[src/rtl/ped_station_pkg.sv]
// ped_station_pkg: shared state encoding and counter-width helper for the pedestrian station.
package ped_station_pkg;

    typedef enum logic [1:0] {
        PS_IDLE  = 2'd0,
        PS_WALK  = 2'd1,
        PS_CLEAR = 2'd2
    } ped_state_t;

    function automatic int cnt_width(input int a, input int b, input int c);
        int m;
        m = (a > b) ? a : b;
        m = (m > c) ? m : c;
        return $clog2(m + 1);
    endfunction

endpackage

[src/rtl/ped_station_ctrl_btn_debounce.sv]
// btn_debounce: 2-flop synchronizer, stable-level debounce counter and one-cycle rising-edge flag.
module btn_debounce #(
    parameter int DEBOUNCE_CYCLES = 16
) (
    input  logic clk,
    input  logic reset_n,
    input  logic btn_i,
    output logic rise_o
);
    localparam int DW = $clog2(DEBOUNCE_CYCLES);

    logic           sync1_q, sync2_q, level_q, level_d, level_prev_q;
    logic [DW-1:0]  cnt_q, cnt_d;

    // The counter only runs while the synced input disagrees with the accepted level.
    always_comb begin
        level_d = level_q;
        cnt_d   = '0;
        if (sync2_q != level_q) begin
            if (cnt_q == DW'(DEBOUNCE_CYCLES - 1))
                level_d = ~level_q;
            else
                cnt_d = cnt_q + DW'(1);
        end
    end

    always_ff @(posedge clk or negedge reset_n) begin
        if (!reset_n) begin
            sync1_q      <= 1'b0;
            sync2_q      <= 1'b0;
            level_q      <= 1'b0;
            level_prev_q <= 1'b0;
            cnt_q        <= '0;
        end else begin
            sync1_q      <= btn_i;
            sync2_q      <= sync1_q;
            level_q      <= level_d;
            level_prev_q <= level_q;
            cnt_q        <= cnt_d;
        end
    end

    assign rise_o = level_q & ~level_prev_q;

endmodule

[src/rtl/ped_station_ctrl.sv]
// ped_station_ctrl: pedestrian station - button request pulse, WAIT lamp, WALK / flashing DON'T WALK sequencing.
// Define PED_CHIRP_EN to add the accessible chirp output.
module ped_station_ctrl
    import ped_station_pkg::*;
#(
    parameter int DEBOUNCE_CYCLES = 16,
    parameter int WALK_CYCLES     = 64,
    parameter int FLASH_CYCLES    = 32,
    parameter int FLASH_HALF      = 4,
    localparam int CNT_W = cnt_width(DEBOUNCE_CYCLES, WALK_CYCLES, FLASH_CYCLES)
) (
    input  logic             clk,
    input  logic             reset_n,
    input  logic             btn_raw,
    input  logic             ped_on,
    input  logic             ped_light,
    input  logic             new_cycle,
    output logic             ped_button,
    output logic             wait_lamp,
    output logic             walk,
    output logic             dont_walk,
    output logic [CNT_W-1:0] countdown
`ifdef PED_CHIRP_EN
    ,
    output logic             chirp
`endif
);
    localparam int              PH_W   = $clog2(2 * FLASH_HALF);
    localparam logic [PH_W-1:0] PH_MAX = PH_W'(2 * FLASH_HALF - 1);

    ped_state_t       state_q, state_d;
    logic [CNT_W-1:0] cnt_q, cnt_d;
    logic [PH_W-1:0]  ph_q, ph_d;
    logic             pl1_q, pl2_q, wait_q, ped_button_q, btn_rise, pl_rise;

    btn_debounce #(.DEBOUNCE_CYCLES(DEBOUNCE_CYCLES)) u_btn (
        .clk    (clk),
        .reset_n(reset_n),
        .btn_i  (btn_raw),
        .rise_o (btn_rise)
    );

    assign pl_rise = pl1_q & ~pl2_q;

    // ph_q is a free-running phase restarted on WALK and CLEAR entry; it drives both flash and chirp.
    always_comb begin
        state_d = state_q;
        cnt_d   = cnt_q;
        ph_d    = (ph_q == PH_MAX) ? '0 : ph_q + PH_W'(1);
        if (state_q == PS_IDLE) begin
            cnt_d = '0;
            ph_d  = '0;
            if (pl_rise) begin
                state_d = PS_WALK;
                cnt_d   = CNT_W'(WALK_CYCLES - 1);
            end
        end else if (state_q == PS_WALK) begin
            if (new_cycle || cnt_q == '0) begin
                state_d = PS_CLEAR;
                cnt_d   = CNT_W'(FLASH_CYCLES - 1);
                ph_d    = '0;
            end else
                cnt_d = cnt_q - CNT_W'(1);
        end else if (state_q == PS_CLEAR) begin
            if (cnt_q == '0)
                state_d = PS_IDLE;
            else
                cnt_d = cnt_q - CNT_W'(1);
        end else
            state_d = PS_IDLE;
    end

    always_ff @(posedge clk or negedge reset_n) begin
        if (!reset_n) begin
            state_q      <= PS_IDLE;
            cnt_q        <= '0;
            ph_q         <= '0;
            pl1_q        <= 1'b1;
            pl2_q        <= 1'b1;
            wait_q       <= 1'b0;
            ped_button_q <= 1'b0;
        end else begin
            state_q      <= state_d;
            cnt_q        <= cnt_d;
            ph_q         <= ph_d;
            pl1_q        <= ped_light;
            pl2_q        <= pl1_q;
            wait_q       <= ped_on;
            ped_button_q <= btn_rise && state_q == PS_IDLE;
        end
    end

    assign ped_button = ped_button_q;
    assign wait_lamp  = wait_q && state_q == PS_IDLE;
    assign walk       = state_q == PS_WALK;
    assign dont_walk  = state_q == PS_IDLE || (state_q == PS_CLEAR && ph_q < PH_W'(FLASH_HALF));
    assign countdown  = (state_q == PS_CLEAR) ? cnt_q : '0;
`ifdef PED_CHIRP_EN
    assign chirp      = state_q == PS_WALK && ph_q == '0;
`endif

endmodule

[config.mk]
export PLATFORM = asap7
export DESIGN_NAME = ped_station_ctrl
export DESIGN_NICKNAME = d
export VERILOG_FILES = /design/src/rtl/ped_station_pkg.sv /design/src/rtl/ped_station_ctrl_btn_debounce.sv /design/src/rtl/ped_station_ctrl.sv
export SDC_FILE = /design/constraint.sdc
export NUM_CORES = 1
export LEC_CHECK = 0
export BUFFER_PORTS_ARGS = -buffer_cell BUFx3_ASAP7_75t_R
export CAP_MARGIN = 5
export CORE_MARGIN = 2
export CORE_UTILIZATION = 45
export CORNER = BC
export DETAILED_ROUTE_END_ITERATION = 10
export PLACE_DENSITY = 0.66
export SYNTH_ARGS = -nofsm -noshare
export SYNTH_HDL_FRONTEND = slang
export SYNTH_SLANG_ARGS = --single-unit
[constraint.sdc]
# times in ps, capacitances in fF
create_clock -name clk -period 180 [get_ports clk]
set_input_delay 18 -clock clk [delete_from_list [all_inputs] [get_ports clk]]
set_output_delay 18 -clock clk [all_outputs]
set_load 2 [all_outputs]
-- After elaboration in Yosys (flattened, before gate mapping)
Index checks and enable logic that the tools add are counted.
- input port bits: 6
- flip-flop bits (word level): 24
- output and inout bits: 11
- add/subtract/negate cells: 3
- muxes and demuxes: 19
- $lt $le $gt $ge: 1
- bitwise gates (word level): 5
- reduce and logical (&&, ||, !) cells: 11
- equal/unequal tests: 9
- operator list (operator ; count):
    7-bit 2-to-1 mux ; 6
    2-bit 2-to-1 mux ; 6
    3-bit 2-to-1 mux ; 4
    4-bit 2-to-1 mux ; 2
    7-bit zero test ; 1
    7-bit by 1-bit subtractor with 7-bit output (second input constant) ; 1
    6-bit 2-to-1 mux ; 1
    4-bit by 1-bit adder with 4-bit output (second input constant) ; 1
    4-bit equality test (second input constant) ; 1
    4-bit by 3-bit != test with 1-bit output (second input constant) ; 1
    2-bit AND reduction ; 2
    3-bit by 1-bit adder with 3-bit output (second input constant) ; 1
    3-bit equality test (second input constant) ; 1
    1-bit logical AND ; 3
    3-bit less-than comparator (second input constant) ; 1
    3-bit by 1-bit != test with 1-bit output (second input constant) ; 1
    3-bit by 2-bit != test with 1-bit output (second input constant) ; 1
    1-bit NOT ; 3
    3-bit AND reduction ; 1
    3-bit nonzero test ; 1
    1-bit AND ; 2
    2-bit by 1-bit equality test with 1-bit output (second input constant) ; 1
    2-bit equality test (second input constant) ; 1
    2-bit zero test ; 1
    3 further kinds ; 4

-- Logic depth before layout (Yosys ltp)
Gate-level depths: netlist of run 1.
- depth after elaboration: 5
- mapped depth: 5
- gate-level depth less buffers: 4

-- Hierarchy
Synthesis of run 1 repeated with hierarchy kept, for this count alone.
- cells, all modules: 118
- area, all modules: 18.123 µm²
- modules (own cells, without submodules) (module ; instances ; area an instance (µm²) ; cells an instance ; sequential area each (µm²)):
    ped_station_ctrl ; 1 ; 13.574 ; 93 ; 6.065
    btn_debounce ; 1 ; 4.549 ; 25 ; 3.033

-- Worst setup path after synthesis of run 1
OpenSTA, ideal clock, no wires.
- kind: register -> register
- start: reg cnt_q[1]
- end: reg cnt_q[1]
- arrival: 161.4 ps
- period minus slack after synthesis: 176.2 ps
- stages on the path, launching flop included: 6
- slack: 3.8 ps
- path through: DFFASRHQNx1 BUFx6f AND4x2 AND5x2 OR2x6 OA222x2
- longest elaborated chain between the ends: 5
- elaborated cells on any way between the ends: 10
- RTL lines (element ; RTL line ; RTL):
    from (decl) ; ped_station_ctrl.sv:32 ; logic [CNT_W-1:0] cnt_q, cnt_d;
    from (signal assigned) ; ped_station_ctrl.sv:84 ; cnt_q <= cnt_d;
    7-bit by 1-bit subtractor with 7-bit output or 7-bit zero test (tied branches) ; -- ;
    7-bit 2-to-1 mux or 1-bit logical OR (tied branches) ; ped_station_ctrl.sv:65, ped_station_ctrl.sv:58 ;
    7-bit 2-to-1 mux (on tied branches) ; ped_station_ctrl.sv:64, ped_station_ctrl.sv:58 ;
    7-bit 2-to-1 mux ; ped_station_ctrl.sv:57 ; end else if (state_q == PS_WALK) begin
    7-bit 2-to-1 mux ; ped_station_ctrl.sv:50 ; if (state_q == PS_IDLE) begin
Several ways; a longest one is shown, not always the timed one. The select of a mux whose other input is x is not followed.
A chain may end at the register's enable or synchronous reset.

-- Worst setup path in the final report of run 1
- start: reg cnt_q[2]
- end: reg cnt_q[2]
The elaborated chain is that of the path after synthesis.

==> flow_summary.yaml, run 1 <==
outcome:
  outcome: "finished, final reports clean"
synthesis:
  postSynthCellCount: 119
  syn_area_um2: 18.8
  synth_top_cell_by_area: "DFFASRHQNx1"
  synth_comb_area_leader: "simple AND/OR/NAND/NOR gates"
  yosysSeqAreaShare_pct: 48.5
  synth_async_sr_flop_share_pct: 100
  synth-xor-area-share_pct: 3.42
  synth_compound_area_share_pct: 16.3
  ys_warn_count: 1
  synth_top_cells_by_area: "DFFASRHQNx1 49%, AND3x1 6.5%, AND2x2 4.7%"
  ys_types: 32
  yosysMostFrequentCell: "DFFASRHQNx1"
  synthTopCellsByCount: "24 x DFFASRHQNx1, 14 x AND3x1, 13 x INVx1"
  synth.avg_cell_area_um2: 0.158
  synth_simple_gate_area_share_pct: 26.4
  synth_flop_cell: "DFFASRHQNx1"
  ys_seq_elements: 24
  netlist.area_leader.share_pct: 48.5
  synth_adder_area_share_pct: 0
floorplan:
  core_um2: 39.6
  rows: 23
  dieArea_um2: 109
  initial_core_util_pct: 47.4
  dieHeight_um: 10.5
  io_pins: 17
  die-width_um: 10.5
power:
  power_mw: 0.264
  p_leak_nw: 15.9
  ir_worst_vdd_mv: 4.58
  powerDensity_mw_per_mm2: 10600
route:
  drc: 0
  drtAntennaViolNets: 0
  drtPass1Iterations: 3
  wl_per_cell_um: 1.55
  dr.first_iter.drc_count: 33
  routed-via-count: 1359
  routed_wl_um: 362
  vias_per_cell: 5.83
setup_path:
  critPathKind: "flop to flop"
  crit_slowest_cell: "DFFASRHQNx1"
  critPathBufInv: 0
  regToRegSetupSlack_ps: 3
  rr_endpoint: "cnt_q[2]"
  r2r_cells: 4
  max_stage_delay_ps: 51
  startpoint_type: "flop"
  crit_start: "cnt_q[2]"
  rr_startpoint: "cnt_q[2]"
  worstPathArrival_ps: 204
  cp.required_ps: 207
  critPathTopFamily: "simple AND/OR/NAND/NOR gates"
  cp-end-kind: "flop"
  worstPathMaxFanout: 6
  crit_path_cell_trace: "AND4x2, AND5x2, OR2x6, OA222x2"
sta:
  fin_skew_ps: 3.60
  fin_crit_sh_pct: 98.1
  final.min_clock_period_ps: 177
  timing.hold.ws_ps: 4.42
  grt_setup_unrepaired: "true"
  hold_violations: 0
  max_slew_margin_pct: 76.8
  slew_viol_final: 0
  worst-slew-pin-transition_ps: 74.3
  finalSetupViolCount: 0
  fmaxAchievable_mhz: 5660
layout:
  fillers: 229
  synthToLayoutAreaGrowth_pct: 33.5
  layout-drive-gt1-share_pct: 47.1
  seq_area_um2: 9.10
  fin_nets: 194
  n_antenna_cell: 0
  multiInputGateArea_um2: 8.82
  layout.cells.non_filler: 233
clock_tree:
  root_buffer: "BUFx2"
  cts_sinks: 24
  cts_buffers: 3
  path_clk_slew_ps: 31
  clk_latency_ps: 37
  clock_path_buffers: 2
  cts_max_level: 1
  tritoncts: "built"
global_routing:
  grt_busiest_layer: "M2"
  gr-usage-m2_pct: 9.30
  grt.total_usage_pct: 4.26
  first_global_vias: 1281
  m4_usage_pct: 1.93
  grt_max_degree: 23
  grt_pass1_wl_um: 620
  grt_overflow: 0
  use_m3_pct: 8.35
job:
  drv_cap: 0
hold_path:
  min_path_type: "input pin to async pin"
place:
  dpl.hpwl_um: 260
  gp_congestion: 0.497
  place_inst: 210
  portBuffers: 16
-- state kept, by name (all words and copies together) (netlist names), 2 cells and up --
signal,count
ph_q,3
cnt_q,7
u_btn.cnt_q,4
state_q,2
-- per-layer routing --
metal  up-vias  routed length (um)
M1         521                   -
M2         751                 136
M3          76                 182
M4          11                  35
M5           0                   8
M6           0                   0
M7           -                   0
-- worst min-delay path, stage by stage --
cell and delay, ps:
BUFx2 10, BUFx2 12, BUFx2 12, BUFx3 14
-- power breakdown --
part	switching (mW)	internal (mW)	total (mW)
logic	0.0145	0.0126	0.0272
registers	0.00353	0.143	0.147
clock network	0.0642	0.0262	0.0904
-- worst max path at each step --
stage / endpoint / slack (ps) / depth (start not counted)
after floorplan: cnt_q[1] / 4 / 5
after global placement: cnt_q[1] / 2 / 4
after detailed placement: cnt_q[2] / -0.09 / 4
after CTS: countdown[5] / 0.007 / 5
after global routing: walk / -2 / 4
final: cnt_q[2] / 3 / 4
-- metrics by stage --
stage | setup WS [ps] | utilization, % | area [um2] | setup TNS [ps]
3_3_place_gp | 1.78 | 58.1 | 23.0 | 0
5_1_grt | -1.68 | 63.3 | 25.0 | -5.87
6_report | 3.33 | 63.3 | 25.0 | 0
3_5_place_dp | -0.0949 | 58.1 | 23.0 | -0.0949
2_1_floorplan | 3.78 | - | 19.8 | 0
4_1_cts | 0.00713 | 62.5 | 24.7 | 0
-- cells by family after synthesis --
| kind of cell | Yosys count |
|---|---|
| DFF | 24 |
| xor gates and xnor gates | 4 |
| other | 1 |
| buffers and inverters | 17 |
| and+or+nand+nor | 51 |
| AOI/OAI and AO/OA | 22 |
-- placed cells by master, fill, tap and decap left out, drive strengths merged, types with 3 or more instances in the layout --
cell type,synthesis,final
AND2,10,10
AND3,14,14
AO21,3,3
BUF,3,47
DFFASRHQN,24,24
INV,14,15
NAND2,8,8
NOR2,4,4
OA21,5,5
OAI21,5,5
OR2,4,4
OR3,6,6
TIEHI,1,24
XOR2,3,3
-- layout make-up --
type	instances	share of cell area [%]
multi-input cells	77	35.2
tie cells	24	4.19
repair buffers	44	15.1
well taps	46	5.36
inverters	14	2.62
flip-flops and latches	24	36.3
clock inverters	1	0.291
clock buffers	3	0.874
-- what timing repair did --
| action | 4_1_cts | 5_1_grt |
|---|---|---|
| resized for setup | 3 | 4 |
| pin swaps | 0 | 1 |
| endpoints found under the hold margin | 27 | 0 |
| setup endpoints to repair | 10 | 9 |
| setup buffers | 4 | 2 |
| hold buffers | 13 | 0 |
(Power assumes the default switching activity.)
==> run 2, diff against run 1 <==
ABC_AREA = 1   (was default)
==> run 2 against run 1 <==
Via count down 5.8%. Final cell count rose by 2.6%. Non-clock buffer count down 6. Wire length shrank 6.1%. Combinational power grew to 22 times the previous value. Clock skew is 0.19 ps lower. Sequential cell count unchanged. Hold slack better by 0.63 ps. Clock-buffer cell count unchanged. Synthesized cell count rose by 8.4%. Maximum frequency is 0.59% lower. Largest cell class unchanged. Largest power group is now combinational logic.
==> flow_summary.yaml, run 2 <==
power:
  seqPwrFrac_pct: 29.3
  p_sw_mw: 0.438
  power_mw: 0.955
  p_leak_nw: 12.0
  p_int_mw: 0.517
  powerDensity_mw_per_mm2: 39000
  clock_power_share_pct: 9.2
  ir_worst_vdd_mv: 10.2
  p_comb_share_pct: 61.5
  p_sw_share_pct: 45.9
sta:
  finalSetupViolCount: 0
  worst-slew-pin-transition_ps: 72.0
  fmaxAchievable_mhz: 5630
  max_slew_margin_pct: 77.5
  fin_skew_ps: 3.41
  slew_viol_final: 0
  timing.hold.ws_ps: 5.04
  hold_violations: 0
  grt_setup_unrepaired: "true"
  fin_tns_setup_ps: 0
  fin_crit_sh_pct: 98.7
  final.min_clock_period_ps: 178
synthesis:
  synth_adder_area_share_pct: 0
  synth_comb_area_leader: "simple AND/OR/NAND/NOR gates"
  synth_flop_cell: "DFFASRHQNx1"
  netlist.area_leader.share_pct: 48.5
  synth-xor-area-share_pct: 4.28
  synth_compound_area_share_pct: 15.2
  ys_seq_elements: 24
  synth_top_cell_by_area: "DFFASRHQNx1"
  synth_top_cells_by_area: "DFFASRHQNx1 49%, AND3x1 6.5%, AOI21x1 6.2%"
  ys_warn_count: 1
  synthTopCellsByCount: "24 x DFFASRHQNx1, 23 x INVx1, 14 x AND3x1"
  synth_simple_gate_area_share_pct: 25.4
  yosysSeqAreaShare_pct: 48.5
  ys_types: 20
  synth_async_sr_flop_share_pct: 100
  synth.avg_cell_area_um2: 0.145
  yosysMostFrequentCell: "DFFASRHQNx1"
  syn_area_um2: 18.8
  postSynthCellCount: 129
layout:
  seq_area_um2: 9.10
  fillers: 226
  fin_nets: 200
  largest_register_ffs: 7
  synthToLayoutAreaGrowth_pct: 30.7
  multiInputGateArea_um2: 8.41
  reg_top3: "cnt_q (7), u_btn.cnt_q (4), ph_q (3)"
  n_antenna_cell: 0
  max_flop_register: "cnt_q"
  layout_common_cells: "24 x DFFASRHQNx1, 24 x TIEHIx1, 24 x BUFx3, 21 x INVx1, 16 x BUFx2"
  design_area_um2: 24.5
  layout-drive-gt1-share_pct: 32.1
route:
  drc: 0
  routed-via-count: 1280
  routed-wl-m4_um: 21
  drtPass1Iterations: 4
  wl_per_cell_um: 1.42
  highest_layer: "M5"
  m2_length_um: 120
  routed_wl_um: 340
  drtAntennaViolNets: 0
  dr.first_iter.drc_count: 3
  route.m3.wl_um: 180
  vias_per_cell: 5.36
floorplan:
  initial_core_util_pct: 47.4
  rows: 23
  die-width_um: 10.5
  dieHeight_um: 10.5
  core_um2: 39.6
  dieArea_um2: 109
  io_pins: 17
hold_path:
  min_path_type: "input pin to async pin"
global_routing:
  grt_overflow: 0
  grt_pass1_wl_um: 572
  grt_max_degree: 23
  grt.total_usage_pct: 3.99
  first_global_vias: 1287
clock_tree:
  clk_latency_ps: 36
  cts_buffers: 3
  clock_path_buffers: 2
  path_clk_slew_ps: 29
  cts_sinks: 24
  cts_max_level: 1
  tritoncts: "built"
  root_buffer: "BUFx2"
place:
  place_area_um2: 22.8
  gp_congestion: 0.491
  portBuffers: 16
  dpl.hpwl_um: 259
setup_path:
  worstPathMaxFanout: 7
  startpoint_type: "flop"
  worstPathArrival_ps: 160
  regToRegSetupSlack_ps: 6
  critPathKind: "flop to primary output"
  crit_slowest_cell: "DFFASRHQNx1"
  cp-end-kind: "primary output"
  critPathBufInv: 2
  critPathTopFamily: "flip-flops"
  cp.required_ps: 162
  crit_path_cell_trace: "AND2x2, INVx3, NOR2x1, BUFx3"
  max_stage_delay_ps: 53
outcome:
  outcome: "finished, final reports clean"
job:
  drv_cap: 0
## run 2: cell types whose count changed after synthesis, sizes merged, moves of 3 or more
cell	previous run	this run
NOR2	4	15
AOI21	0	10
INV	14	24
OR3	6	0
AND2	10	6
OA21	5	1
OAI21	5	9
OR2	4	0
AO21	3	6
NAND2	8	11
## run 2: cell families after synthesis
group,Yosys count
other,1
flip-flops,24
buffers and inverters,25
AO/OA/AOI/OAI,26
AND/OR/NAND/NOR,48
XOR/XNOR,5
## run 2: metal layers
layer	GRT usage [%]	up-vias
M3	8.66	49
M7	0	-
M2	7.53	709
M4	1.46	17
M5	1.69	0
M1	-	505
M6	0	0
## run 2: power groups by stage
| stage | combinational [mW] | clock (mW) | sequential [mW] |
|---|---|---|---|
| 2_1_floorplan | 0.431 | 0 | 0.292 |
| 3_3_place_gp | 0.550 | 0 | 0.287 |
| 3_5_place_dp | 0.555 | 0 | 0.289 |
| 4_1_cts | 0.568 | 0.0900 | 0.281 |
| 5_1_grt | 0.614 | 0.0962 | 0.284 |
| 6_report | 0.587 | 0.0882 | 0.280 |
## run 2: layout make-up
type	instances	area share, %
Inverter	24	4.58
Tie cell	24	4.28
Clock inverter	1	0.297
Timing Repair Buffer	38	13.0
Tap cell	46	5.47
Sequential cell	24	37.1
Clock buffer	3	0.892
Multi-Input combinational cell	79	34.3
## run 2: worst paths after layout
| kind | startpoint | to | cells past startpoint |
|---|---|---|---|
| setup / recovery | state_q[1] | wait_lamp | 4 |
| hold / removal | reset_n | pl1_q | 4 |
| setup reg to reg | cnt_q[2] | ph_q[1] | 7 |
| hold reg to reg | u_btn.sync1_q | u_btn.sync2_q | 1 |
| max in group asynchronous | reset_n | state_q[0] | 5 |
| min in group clk | new_cycle | cnt_q[0] | 4 |
## run 2: worst reg2reg max path: stages, from the launching register on
cell	delay [ps]
DFFASRHQNx1	54
NAND2x2	20
INVx3	8
NAND2x2	10
BUFx3	17
OAI21x1	10
AOI21x1	19
AND3x1	23
## run 2: stage by stage
| stage | utilization (%) | setup WS, ps | std cells |
|---|---|---|---|
| 4_1_cts | 61.1 | -2.67 | 236 |
| 3_3_place_gp | 57.7 | 11.2 | 218 |
| 2_1_floorplan | - | 9.09 | 152 |
| 6_report | 61.9 | 2.28 | 239 |
| 3_5_place_dp | 57.7 | 9.71 | 218 |
| 5_1_grt | 61.9 | -4.22 | 239 |
## run 2: repair_timing
action	4_1_cts	5_1_grt
setup buffers	1	3
endpoints found under the setup margin	8	14
pin swaps	0	1
hold buffers	13	0
hold endpoints to repair	27	0
gates resized for setup	1	2
==> run 3, diff against run 2 <==
MAX_ROUTING_LAYER = M5   (was default)
PLACE_DENSITY = default   (was 0.66)
PLACE_DENSITY_LB_ADDON = 0.05   (was default)
==> run 3 against run 2 <==
Sequential share of layout area fell by 0.44 points. Clock power rose by 2.4%. Setup slack better by 4.3 ps.
==> flow_summary.yaml, run 3 (synthesis results as in run 2) <==
outcome:
  outcome: "finished, final reports clean"
sta:
  fin_crit_sh_pct: 96.3
  max_slew_margin_pct: 77.6
  final.min_clock_period_ps: 173
  grt_setup_unrepaired: "false"
  hold_violations: 0
  fin_tns_setup_ps: 0
  finalSetupViolCount: 0
  slew_viol_final: 0
  fin_skew_ps: 3.47
  fmaxAchievable_mhz: 5770
  worst-slew-pin-transition_ps: 71.7
layout:
  layout_common_cells: "27 x BUFx3, 24 x DFFASRHQNx1, 24 x TIEHIx1, 22 x INVx1, 16 x BUFx2"
  fin_nets: 203
  fillers: 222
  n_antenna_cell: 0
  reg_top3: "cnt_q (7), u_btn.cnt_q (4), ph_q (3)"
  layout_commonest_cell: "BUFx3"
  largest_register_ffs: 7
  layout-drive-gt1-share_pct: 32.7
  max_flop_register: "cnt_q"
  synthToLayoutAreaGrowth_pct: 32.3
global_routing:
  grt.total_usage_pct: 5.18
  grt_max_degree: 23
  grt_overflow: 0
  grt_pass1_wl_um: 577
  first_global_vias: 1281
setup_path:
  regToRegSetupSlack_ps: 10
  crit_path_cell_trace: "INVx2, AND3x1, BUFx3"
  critPathBufInv: 2
  worstPathMaxFanout: 10
  cp.required_ps: 162
  startpoint_type: "flop"
  cp.depth: 3
  crit_slowest_cell: "DFFASRHQNx1"
  critPathKind: "flop to primary output"
  r2r_cells: 7
  critPathTopFamily: "flip-flops"
  worstPathArrival_ps: 155
  max_stage_delay_ps: 55
  cp-end-kind: "primary output"
floorplan:
  rows: 23
  die-width_um: 10.5
  io_pins: 17
  initial_core_util_pct: 47.4
  dieArea_um2: 109
  dieHeight_um: 10.5
  core_um2: 39.6
route:
  drc: 0
  dr.first_iter.drc_count: 38
  routed-via-count: 1259
  wl_per_cell_um: 1.39
  drtAntennaViolNets: 0
  drtPass1Iterations: 2
  routed_wl_um: 336
  vias_per_cell: 5.20
power:
  powerDensity_mw_per_mm2: 39300
  power_mw: 0.974
  p_leak_nw: 12.3
  ir_worst_vdd_mv: 9.67
clock_tree:
  clk_latency_ps: 37
  root_buffer: "BUFx2"
  cts_buffers: 3
  cts_max_level: 1
  cts_sinks: 24
  clock_path_buffers: 2
  tritoncts: "built"
  path_clk_slew_ps: 32
place:
  dpl.hpwl_um: 247
  gp_congestion: 0.554
  portBuffers: 16
job:
  drv_cap: 0
hold_path:
  min_path_type: "input pin to async pin"
## run 3: cell count changes in the layout (fill, tap and decap cells not counted)
cell,before,now
BUFx3,24,27
AND2x2,5,4
INVx1,21,22
AND2x4,1,2
INVx3,3,2
## run 3: tightest hold or removal path: cells and delay by family
family,cells,cell delay [ps]
buf+inv,4,46
## run 3: power by group
group          switching (mW)  leakage (nW)  internal [mW]
Clock                  0.0641         0.179         0.0262
Sequential             0.0558          2.65          0.226
Combinational           0.321          9.48          0.281
## run 3: area by class of cell
cell class                      instances  area, um2  share of cell area (%)
Multi-Input combinational cell         79       8.47                    34.2
Tie cell                               24       1.05                    4.23
Sequential cell                        24       9.10                    36.7
Clock inverter                          1     0.0729                   0.294
Tap cell                               46       1.34                    5.41
Timing Repair Buffer                   41       3.46                    13.9
Inverter                               24       1.09                    4.41
Clock buffer                            3      0.219                   0.882
## run 3: path summary, 6_finish.rpt
| kind | start | to |
|---|---|---|
| worst max-delay path | state_q[1] | countdown[0] |
| worst min-delay path | reset_n | pl2_q |
| worst max register to register | cnt_q[3] | cnt_q[1] |
| worst min register to register | u_btn.sync1_q | u_btn.sync2_q |
| max in group asynchronous | reset_n | u_btn.cnt_q[2] |
| min in group clk | new_cycle | cnt_q[0] |
## run 3: what timing repair did
action                                  in CTS  in global routing
resized for setup                            1                  1
hold buffers                                13                  0
cloned                                       0                  0
endpoints found under the setup margin       8                  8
setup buffers                                1                  4
endpoints found under the hold margin       27                  0
pin swaps                                    0                  1
## run 3: per-stage QoR
step | cell area (um2) | cells | worst slack [ps] | hold WS (ps) | util (%)
after floorplan | 19.8 | 152 | 9.09 | -7.79 | -
after detailed placement | 23.0 | 220 | 5.45 | 18.3 | 58.1
final | 24.8 | 242 | 6.62 | 3.63 | 62.7
after global routing | 24.8 | 242 | 0.807 | 2.47 | 62.7
after CTS | 24.3 | 238 | 0.599 | 2.75 | 61.5
after global placement | 23.0 | 220 | 9.67 | 18.3 | 58.1
## run 3: routing by layer
layer	part of all wire (%)	global-route usage, %	vias up	wire length (um)
M5	1.2	0.900	0	4
M7	0	-	-	0
M6	0	-	0	0
M1	-	-	511	-
M4	8.9	1.75	6	30
M2	41	8.87	702	137
M3	49	7.82	40	164
